## src/rtl/hybridcache_pkg.sv

```systemverilog
// hybridcache_pkg
//   Types and constants shared by the hybrid cache blocks.
//   fill_state_t       : line-fill FSM state (IDLE / REQ / DONE)
//   LWB_DEFAULT        : default log2 of words per cache line
//   WORD_OFF_BITS      : byte-offset bits inside one 32-bit word
//   line_off_bits()    : byte-offset bits inside one cache line
package hybridcache_pkg;

  typedef enum logic [1:0] {
    ST_IDLE = 2'd0,
    ST_REQ  = 2'd1,
    ST_DONE = 2'd2
  } fill_state_t;

  localparam int LWB_DEFAULT   = 2;
  localparam int WORD_OFF_BITS = 2;

  function automatic int line_off_bits(input int lwb);
    return lwb + WORD_OFF_BITS;
  endfunction

endpackage

```

## src/rtl/linefill_engine.sv

```systemverilog
// linefill_engine
//   Pops one miss address from the miss queue, fetches the whole cache line
//   from memory as a burst of 2^LINEWORDBITS word beats, and writes each beat
//   into the line RAM as it arrives. Signals completion with a fill_done pulse.
//
// Ports
//   clk, reset            : clock, asynchronous active-high reset
//   req_addr, req_valid   : head of the miss queue
//   req_pop               : one-cycle pop strobe to the miss queue
//   mem_rd, mem_addr      : memory read request / word-aligned beat address
//   mem_ack, mem_rdata    : beat acknowledge with same-cycle read data
//   fill_we/waddr/wdata   : line-RAM write port
//   fill_done             : one-cycle line-complete pulse
//   fill_line             : line base of the last completed or in-progress fill
//   busy                  : FSM is not idle
module linefill_engine
  import hybridcache_pkg::*;
#(
  parameter int ADDRBITS     = 32,
  parameter int DATABITS     = 32,
  parameter int LINEWORDBITS = LWB_DEFAULT
) (
  input  logic                clk,
  input  logic                reset,
  input  logic [ADDRBITS-1:0] req_addr,
  input  logic                req_valid,
  output logic                req_pop,
  output logic                mem_rd,
  output logic [ADDRBITS-1:0] mem_addr,
  input  logic                mem_ack,
  input  logic [DATABITS-1:0] mem_rdata,
  output logic                fill_we,
  output logic [ADDRBITS-1:0] fill_waddr,
  output logic [DATABITS-1:0] fill_wdata,
  output logic                fill_done,
  output logic [ADDRBITS-1:0] fill_line,
  output logic                busy
);

  localparam int OFFBITS = line_off_bits(LINEWORDBITS);
  localparam logic [ADDRBITS-1:0] LINE_MASK = ~(ADDRBITS'((1 << OFFBITS) - 1));
  localparam logic [LINEWORDBITS-1:0] LAST_BEAT = '1;

  fill_state_t             state;
  logic [LINEWORDBITS-1:0] beat;
  logic [ADDRBITS-1:0]     line_base;

  always_ff @(posedge clk or posedge reset) begin
    if (reset) begin
      state     <= ST_IDLE;
      beat      <= '0;
      line_base <= '0;
    end else begin
      case (state)
        ST_IDLE: begin
          if (req_valid) begin
            line_base <= req_addr & LINE_MASK;
            beat      <= '0;
            state     <= ST_REQ;
          end
        end
        ST_REQ: begin
          // beat wraps back to 0 after the last beat, ready for the next line
          if (mem_ack) begin
            beat <= beat + 1'b1;
            if (beat == LAST_BEAT) state <= ST_DONE;
          end
        end
        ST_DONE: state <= ST_IDLE;
        default: state <= ST_IDLE;
      endcase
    end
  end

  // Handshake outputs must react in the same cycle as req_valid / mem_ack, so
  // they are decoded from the state register rather than registered again.
  // req_pop is gated by reset: the async reset forces IDLE, and a pending
  // miss must not be popped while reset is held.
  assign req_pop    = (state == ST_IDLE) && req_valid && !reset;
  assign mem_rd     = (state == ST_REQ);
  assign busy       = (state != ST_IDLE);
  assign fill_done  = (state == ST_DONE);
  assign fill_we    = (state == ST_REQ) && mem_ack;

  // line_base has its offset bits cleared, so OR-ing the beat offset can
  // never carry into the line address.
  assign mem_addr   = line_base | ADDRBITS'({beat, {WORD_OFF_BITS{1'b0}}});
  assign fill_waddr = mem_addr;
  assign fill_wdata = mem_rdata;
  assign fill_line  = line_base;

endmodule

```

## config.mk

```make
export PLATFORM = ihp-sg13g2
export DESIGN_NAME = linefill_engine
export DESIGN_NICKNAME = d
export VERILOG_FILES = /design/src/rtl/hybridcache_pkg.sv /design/src/rtl/linefill_engine.sv
export SDC_FILE = /design/constraint.sdc
export NUM_CORES = 1
export LEC_CHECK = 0
export BUFFER_PORTS_ARGS = -buffer_cell sg13g2_buf_4
export CAP_MARGIN = 20
export CORE_ASPECT_RATIO = 1.1
export CORE_MARGIN = 25
export CORE_UTILIZATION = 41
export CTS_BUF_LIST = sg13g2_buf_4
export DETAILED_ROUTE_END_ITERATION = 10
export PLACE_DENSITY = 0.89
export SLEW_MARGIN = 20
export SYNTH_ARGS = -nofsm -noshare
export SYNTH_HDL_FRONTEND = slang
export SYNTH_SLANG_ARGS = --single-unit
export TNS_END_PERCENT = 5
```

## constraint.sdc

```tcl
create_clock -name clk -period 2.1 [get_ports clk]
set_input_delay 0.21 -clock clk [delete_from_list [all_inputs] [get_ports clk]]
set_output_delay 0.21 -clock clk [all_outputs]
set_load 0.005 [all_outputs]
```

==> results of run 1 <==
kinds of logic after synthesis:
kind of cell	synth area share [%]
DFF	51.4
and+or+nand+nor	4.40
other	0.238
muxes	17.2
buffers and inverters	25.3
AOI/OAI and AO/OA	1.49
flip-flops by register name, summed over array words and instances (netlist names):
name,count
fill_line,28
beat,2
state,2
routing by layer:
metal | up-vias | track usage, %
Metal1 | 612 | -
Metal4 | 0 | 0.149
Metal5 | - | 0
Metal3 | 14 | 8.77
Metal2 | 507 | 16.2
placed cells by master, fill, tap and decap left out:
cell type  netlist  final
inv_1            1      1
buf_1           98      9
buf_4            1    133
and2_1           2      2
and3_1           2      2
nor2b_1          2      2
buf_2            1      1
inv_2            1      1
tielo            1      8
nand3b_1         2      2
or2_1            1      1
dfrbpq_1        32     32
o21ai_1          4      4
nor2_1           4      4
a21oi_1          1      1
nor3_1           1      1
mux2_1          29     29
per-stage QoR:
stage	total power [µW]	setup WS, ns	instances
floorplan	1900	1.13	191
global placement	2830	0.831	224
detailed placement	2880	0.803	224
CTS	3170	0.653	233
global route	3300	0.533	233
finish	3110	0.703	233
power by group:
| group | total, µW | switching (µW) | internal (µW) |
|---|---|---|---|
| clock | 286 | 130 | 156 |
| combinational | 1370 | 393 | 982 |
| sequential | 1450 | 218 | 1230 |
worst max-delay path by stage:
stage                   start            end  cells past startpoint
finish               state[0]        req_pop                      5
CTS                  state[0]        req_pop                      5
detailed placement  req_valid  fill_line[20]                      5
floorplan               reset        beat[0]                      1
global route         state[0]        req_pop                      5
global placement    req_valid  fill_line[27]                      5
worst max-delay path, delay by kind of cell, from the launching register on:
kind          cells  cell delay, ns
buf+inv           3            0.38
simple gates      2            0.38
flops             1            0.21
area by class of cell:
type,count,area share [%]
Timing Repair Buffer,134,43.1
Sequential cell,32,36.0
Multi-Input combinational cell,48,16.2
Clock buffer,9,3.00
Tie cell,8,1.34
Inverter,2,0.292
==> impl_metrics.tcl, run 1 <==
set metrics [dict create \
    postSynthAreaPerCell_um2 16.6 \
    wl_metal4_um 29 \
    drv_cap 0 \
    multi_input_area_um2 706 \
    placed_area_um2 4220 \
    clock.fmax_mhz 716 \
    fin_util_pct 61.3 \
    start_util_pct 43.0 \
    die_w_um 132 \
    num_rows 23 \
    p_leak_uw 0.217 \
    final-hold-violation-count 0 \
    synth.most_common_cell "buf_1" \
    htree_levels 3 \
    area_delta_synth_final_pct 42.5 \
    cts_resized 0 \
    antenna_left 0 \
    end_kind "primary output" \
    cts_setup_buffers 0 \
    root_buffer "buf_4" \
    routed-wl-metal3_um 3380 \
    hold_depth 2 \
    ios 201 \
    crit_path_max_incr_delay_ns 0.30 \
    timing.rr.end "fill_line[28]" \
    grt_usage_pct 6.06 \
    die-area_um2 18600 \
    slew_headroom_pct 86.6 \
    rsz0062_at_grt "no" \
    drt-total-wl_um 8190 \
    wl_metal2_um 4780 \
    hold_path.class "in2reg" \
    route.detailed.drc 0 \
    drv_fanout 0 \
    ctsHoldBuffers 0 \
    synth_top_area_share_pct 51.4 \
    grt_pass1_wl_um 11400 \
    cp-start-kind "register" \
    grt_pass1_vias 1293 \
    yosysSeqAreaShare_pct 51.4 \
    synth_flop_cell "dfrbpq_1" \
    fin_crit_ns 1.40 \
    drv_slew 0 \
    arrival_ns 1.19 \
    ys_ff_latch 32 \
    dp_hpwl_um 7170 \
    place_congestion 0.586 \
    holdPathEnd "fill_line[26]" \
    final_cell_area_um2 4350 \
    synth_area_um2 3050 \
    cts_tree "done" \
    layout-drive-gt1-share_pct 57.9 \
    clock_sinks 32 \
    netlist_top_cells_area "dfrbpq_1 51%, buf_1 23%, mux2_1 17%, o21ai_1 1.2%, nor2_1 0.95%" \
    first_pass_iters 4 \
    cp_max_fo 7 \
    antenna_cells 0 \
    hold_slack_ns 0.177 \
    tap_cells 0 \
    slowest_stage "nand3b_1" \
    first_iter_violations 70 \
    die_height_um 140 \
    core_area_um2 7090 \
    worstHoldStart "req_addr[26]" \
    cp.required_ns 1.89 \
    synth_top_area_cell "dfrbpq_1" \
    final.setup_skew_ns 0.00388 \
    grt_max_degree 9 \
    p_per_area_nw_per_um2 715 \
    clockBufferDepth 2 \
    portBuffers 124 \
    fillers 354 \
    r2r_cells 5 \
    finalSetupViolCount 0 \
    fin_setup_tns_ns 0 \
    wl_per_cell_um 35.1 \
    maxUsedRoutingLayer "Metal4" \
    ys_types 18 \
    netlist_instances 184 \
    status "complete, no violations" \
    clk_pin_slew_ns 0.04 \
    ff_latch_area_um2 1570 \
    worst_pin_slew_ns 0.337 \
    cp_cell_sequence "inv_2 > nand3b_1 > buf_2 > nor2_1 > buf_4" \
    ir_drop_v 0.00586 \
    synth_warnings 1 \
    crit_type "reg2out" \
    r2r_slack_ns 0.83 \
    cts_buffers 9 \
    clkLatencyLatePin_ns 0.22 \
    fin_crit_sh_pct 66.5 \
    antenna_found_initial 0 \
    nNetsFinal 303 \
    vias_per_cell 4.86 \
    reg2reg_from "state[0]" \
    grt_overflow 0 \
    synthTopCellsByCount "98 x buf_1, 32 x dfrbpq_1, 29 x mux2_1, 4 x nor2_1, 4 x o21ai_1" \
    num_vias 1133 \
]
(Power assumes the default switching activity.)
==> inputs of run 2 (changes only) <==
ABC_AREA = 1   (was not set)
CORE_UTILIZATION = 39   (was 41)
PLACE_DENSITY = 0.83   (was 0.89)
clock period = 1.35 ns   (was 2.1 ns; I/O delays follow)
==> run 2 against run 1 <==
Against the previous run:
- register-to-register slack got worse by 0.42 ns
- setup slack worse by 0.43 ns
- highest routed layer unchanged
- critical path type unchanged
- synthesized cell count rose by 34%
==> impl_metrics.tcl, run 2 <==
set metrics [dict create \
    status "complete, no violations" \
    synth_top_area_cell "dfrbpq_1" \
    cts_buffers 9 \
    synth_top_area_share_pct 48.5 \
    final_common_cell "buf_4" \
    antenna_left 0 \
    fin_crit_ns 1.08 \
    num_vias 1413 \
    netlist_top_cells_area "dfrbpq_1 48%, buf_1 22%, o21ai_1 7.9%, nand2_1 7.6%, inv_1 5.7%" \
    first_iter_violations 98 \
    synth.area.mux_share_pct 0 \
    grt_pass1_vias 1557 \
    tap_cells 0 \
    first_pass_iters 4 \
    place_congestion 0.578 \
    clk_pin_slew_ns 0.04 \
    final-hold-violation-count 0 \
    p_sw_uw 1190 \
    die_w_um 137 \
    grt_max_degree 9 \
    drv_cap 0 \
    dp_hpwl_um 7660 \
    rsz0062_at_grt "no" \
    crit_type "reg2out" \
    synth_simple_gate_area_share_pct 10.8 \
    reg2reg_from "state[0]" \
    critPathLaunch "state[0]" \
    die_height_um 146 \
    route.detailed.drc 0 \
    cts_tree "done" \
    portBuffers 124 \
    hold_depth 3 \
    layout-drive-gt1-share_pct 45.1 \
    timing.rr.end "fill_line[5]" \
    synth-xor-area-share_pct 0 \
    wl_metal4_um 83 \
    placed_area_um2 4330 \
    ys_types 15 \
    worst_pin_slew_ns 0.220 \
    clock_sinks 32 \
    start_util_pct 41.3 \
    largest_reg_flops 28 \
    final_cell_area_um2 4460 \
    ctsHoldBuffers 0 \
    drv_slew 0 \
    antenna_found_initial 0 \
    slew_headroom_pct 91.2 \
    synth.most_common_cell "buf_1" \
    cp_max_fo 8 \
    core_area_um2 7840 \
    drv_fanout 0 \
    num_rows 24 \
    drt-total-wl_um 8660 \
    antenna_cells 0 \
    synth-compound-area-share_pct 8.13 \
    ys_ff_latch 32 \
    cts_setup_buffers 0 \
    synth_area_um2 3240 \
    clkPwrFrac_pct 9.9 \
    hold_path.class "in2reg" \
    netlist_instances 247 \
    final.setup_skew_ns 0.00217 \
    arrival_ns 0.94 \
    worstHoldStart "req_addr[21]" \
    comb_power_share_pct 42.7 \
    wl_per_cell_um 29.1 \
    r2r_slack_ns 0.41 \
    fin_setup_tns_ns 0 \
    grt_usage_pct 6.04 \
    ir_drop_v 0.00738 \
    synthTopCellsByCount "98 x buf_1, 34 x inv_1, 34 x nand2_1, 32 x dfrbpq_1, 28 x o21ai_1" \
    swShare_pct 26.0 \
    cts_resized 0 \
    root_buffer "buf_4" \
    r2r_cells 6 \
    synth_warnings 1 \
    clock.fmax_mhz 928 \
    p_per_area_nw_per_um2 1020 \
    routed-wl-metal3_um 4000 \
    area_delta_synth_final_pct 37.9 \
    end_kind "primary output" \
    wl_metal2_um 4570 \
    finalSetupViolCount 0 \
    vias_per_cell 4.76 \
    most-common-layout-cells "133 x buf_4, 34 x inv_1, 34 x nand2_1, 32 x dfrbpq_1, 28 x o21ai_1" \
    cp.required_ns 1.22 \
    postSynthAreaPerCell_um2 13.1 \
    yosysSeqAreaShare_pct 48.5 \
    nNetsFinal 367 \
    grt_overflow 0 \
    holdPathEnd "fill_line[21]" \
    synth_flop_cell "dfrbpq_1" \
    power_frac_seq_pct 47.4 \
    cp-start-kind "register" \
    fin_crit_sh_pct 79.8 \
    clkLatencyLatePin_ns 0.22 \
    die-area_um2 19900 \
    htree_levels 3 \
    grt_pass1_wl_um 12600 \
    clockBufferDepth 2 \
    synth_comb_area_leader "buffers and inverters" \
    ios 201 \
    p_leak_uw 0.250 \
    internal-power_uw 3370 \
]
run 2: cell count changes after synthesis, sizes merged, moves of 2 or more:
cell	previous run	this run
nand3	0	3
nor2	4	6
nand3b	2	0
inv	2	34
mux2	29	0
buf	101	105
nand2b	0	2
and2	2	0
o21ai	4	28
and3	2	0
nand2	0	34
run 2: cell type report:
type	count	area, µm²
Tie cell	8	58.1
Multi-Input combinational cell	75	611
Timing Repair Buffer	139	1910
Fill cell	434	3380
Clock buffer	9	131
Sequential cell	32	1570
Inverter	34	185
run 2: layer usage:
layer | global-route usage [%] | vias up | share of wire [%]
Metal1 | - | 759 | -
Metal2 | 14.7 | 636 | 53
Metal3 | 9.82 | 18 | 46
Metal4 | 0.248 | 0 | 0.96
Metal5 | 0 | - | 0
run 2: logic make-up (layout without fill, tap and decap cells):
group | after synthesis | in the layout
other | 1 | 8
buffers and inverters | 139 | 182
AND/OR/NAND/NOR | 46 | 46
AO/OA/AOI/OAI | 29 | 29
flip-flops | 32 | 32
run 2: metrics by stage:
step                util (%)  hold WS (ns)  instances  worst slack [ns]  total power, µW
finish                  56.9        0.0824        297             0.273             4560
global route            56.9        0.0591        297             0.164             4880
CTS                     56.9        0.0743        297             0.274             4640
detailed placement      55.3         0.270        288             0.424             4180
global placement        55.3         0.270        288             0.469             4100
floorplan                  -         0.245        254             0.453             2840
run 2: power groups by stage:
stage               sequential, µW  clock [µW]  combinational (µW)
global placement              2150           0                1940
detailed placement            2180           0                2000
finish                        2160         454                1950
global route                  2230         512                2140
floorplan                     2070           0                 770
CTS                           2180         466                2000
run 2: how the worst max path moves through the flow:
| stage | end | cells past startpoint |
|---|---|---|
| CTS | req_pop | 5 |
| global placement | fill_line[5] | 6 |
| floorplan | beat[0] | 1 |
| finish | req_pop | 5 |
| detailed placement | fill_line[5] | 6 |
| global route | req_pop | 5 |
run 2: worst max-delay path, stage by stage, from the launching register on:
cell and delay [ns]:
dfrbpq_1 0.21, nor2_2 0.07, nand2_1 0.06, buf_1 0.15, nor2_1 0.11, buf_4 0.12
==> inputs of run 3 (changes only) <==
ABC_AREA = 0   (was 1)
CORE_UTILIZATION = 38   (was 39)
clock period = 1 ns   (was 1.35 ns; I/O delays follow)
==> run 3 against run 2 <==
Against the previous run:
- global-route usage is 0.21 points lower
- final area hardly changed
- sequential cell count stayed put
- clock power is 34% higher
- power is 44% higher
- non-clock buffer count is 2 higher
- combinational power is 50% higher
- register-to-register slack worse by 0.33 ns
- routed wire length is 2.2% lower
- count of clock-buffer cells in the layout stayed put
- die area is 2.1% lower
- critical path depth stayed put
- critical path type unchanged
==> impl_metrics.tcl, run 3 (same netlist as run 1, synthesis figures left out) <==
set metrics [dict create \
    status "complete, no violations" \
    clock.fmax_mhz 1080 \
    worstHoldStart "req_addr[28]" \
    clk_pin_slew_ns 0.04 \
    vias_per_cell 4.71 \
    fillers 396 \
    die_w_um 135 \
    timing.rr.end "fill_line[21]" \
    slew_headroom_pct 91.1 \
    internal-power_uw 5020 \
    drv_cap 0 \
    root_buffer "buf_4" \
    portBuffers 124 \
    hold_path.class "in2reg" \
    die-area_um2 19500 \
    cp_max_fo 4 \
    drt-total-wl_um 8460 \
    route.detailed.drc 0 \
    num_rows 24 \
    grt_pass1_vias 1256 \
    p_sw_uw 1560 \
    wl_metal4_um 8 \
    clkLatencyLatePin_ns 0.22 \
    cp.required_ns 0.90 \
    cp-start-kind "register" \
    start_util_pct 39.6 \
    grt_usage_pct 5.82 \
    hold_slack_ns 0.0659 \
    antenna_cells 0 \
    post-place-ws_ns 0.105 \
    r2r_slack_ns 0.08 \
    core_area_um2 7710 \
    wl_metal2_um 4580 \
    wl_per_cell_um 35.3 \
    fin_crit_ns 0.925 \
    grt_max_degree 9 \
    p_per_area_nw_per_um2 1470 \
    end_kind "primary output" \
    drv_slew 0 \
    final_cell_area_um2 4470 \
    num_vias 1131 \
    rsz0062_at_grt "no" \
    worst_pin_slew_ns 0.224 \
    holdPathEnd "fill_line[28]" \
    final.setup_skew_ns 0.00258 \
    most-common-layout-cells "137 x buf_4, 31 x dfrbpq_1, 29 x mux2_1, 8 x tielo, 7 x buf_1" \
    dp_hpwl_um 7500 \
    antenna_found_initial 0 \
    ctsHoldBuffers 0 \
    antenna_left 0 \
    clockBufferDepth 2 \
    final_common_cell "buf_4" \
    die_height_um 144 \
    p_leak_uw 0.250 \
    layout-drive-gt1-share_pct 61.3 \
    ios 201 \
    crit_type "reg2out" \
    comb_power_share_pct 44.5 \
    placed_area_um2 4290 \
    final-hold-violation-count 0 \
    place_congestion 0.619 \
    ff_latch_area_um2 1570 \
    grt_overflow 0 \
    finalSetupViolCount 0 \
    swShare_pct 23.7 \
    nNetsFinal 310 \
    r2r_cells 6 \
    power_frac_seq_pct 46.2 \
    drv_fanout 0 \
    grt_pass1_wl_um 11200 \
    first_pass_iters 4 \
    cts_buffers 9 \
    tap_cells 0 \
    clkPwrFrac_pct 9.3 \
    multi_input_area_um2 713 \
    cts_tree "done" \
    area_delta_synth_final_pct 46.3 \
    arrival_ns 0.82 \
    reg2reg_from "state[0]" \
    routed-wl-metal3_um 3870 \
    largest_reg_flops 28 \
    first_iter_violations 69 \
    htree_levels 3 \
    clock_sinks 32 \
    layout_setup_ws_ns 0.0754 \
    fin_setup_tns_ns 0 \
    fin_crit_sh_pct 92.5 \
    hold_depth 2 \
    ir_drop_v 0.00773 \
]
run 3: changes by cell type in the layout (fill, tap and decap cells not counted), sizes merged, moves of 2 or more:
cell | previous run | this run
nand3 | 3 | 0
nand3b | 0 | 2
buf | 148 | 150
o21ai | 28 | 4
inv | 34 | 2
nor2 | 6 | 4
and3 | 0 | 2
nand2 | 34 | 0
nand2b | 2 | 0
and2 | 0 | 2
mux2 | 0 | 29
run 3: worst max-delay path, stage by stage, from the launching register on:
cell,delay [ns]
dfrbpq_2,0.20
inv_4,0.04
nand3b_1,0.11
buf_4,0.11
nor2_2,0.05
buf_4,0.09
run 3: power by group through the flow:
| stage | Sequential, µW | Clock, µW | Combinational [µW] |
|---|---|---|---|
| after floorplan | 2890 | 0 | 1110 |
| after global placement | 3040 | 0 | 2940 |
| after detailed placement | 3070 | 0 | 3000 |
| after CTS | 3070 | 626 | 3000 |
| after global routing | 3150 | 678 | 3170 |
| final | 3040 | 609 | 2930 |
run 3: layout make-up:
type	instances	area share [%]
repair buffers	141	44.3
flip-flops and latches	32	35.1
multi-input cells	48	16.0
clock buffers	9	2.93
tie cells	8	1.30
inverters	2	0.366
run 3: what timing repair did:
item	4_1_cts	5_1_grt
endpoints found under the setup margin	1	3
resized for setup	1	4
hold endpoints to repair	0	0
setup buffers	1	3
pin swaps	1	1
run 3: per-stage QoR:
| step | util, % | cells | power, µW |
|---|---|---|---|
| 2_1_floorplan | - | 191 | 4000 |
| 3_3_place_gp | 55.7 | 227 | 5980 |
| 3_5_place_dp | 55.7 | 227 | 6070 |
| 4_1_cts | 57.5 | 237 | 6700 |
| 5_1_grt | 57.9 | 240 | 6990 |
| 6_report | 57.9 | 240 | 6580 |
run 3: worst max-delay path by stage:
stage,start,to,slack [ns]
after CTS,state[0],req_pop,0.004
final,state[0],req_pop,0.08
after global routing,state[0],req_pop,0.003
after detailed placement,state[0],fill_line[6],0.11
after global placement,state[0],fill_line[31],0.12
after floorplan,reset,beat[0],0.14
run 3: layer usage:
metal | track usage (%) | share of wire, %
Metal3 | 9.22 | 46
Metal4 | 0.0244 | 0.095
Metal5 | 0 | 0
Metal2 | 14.7 | 54
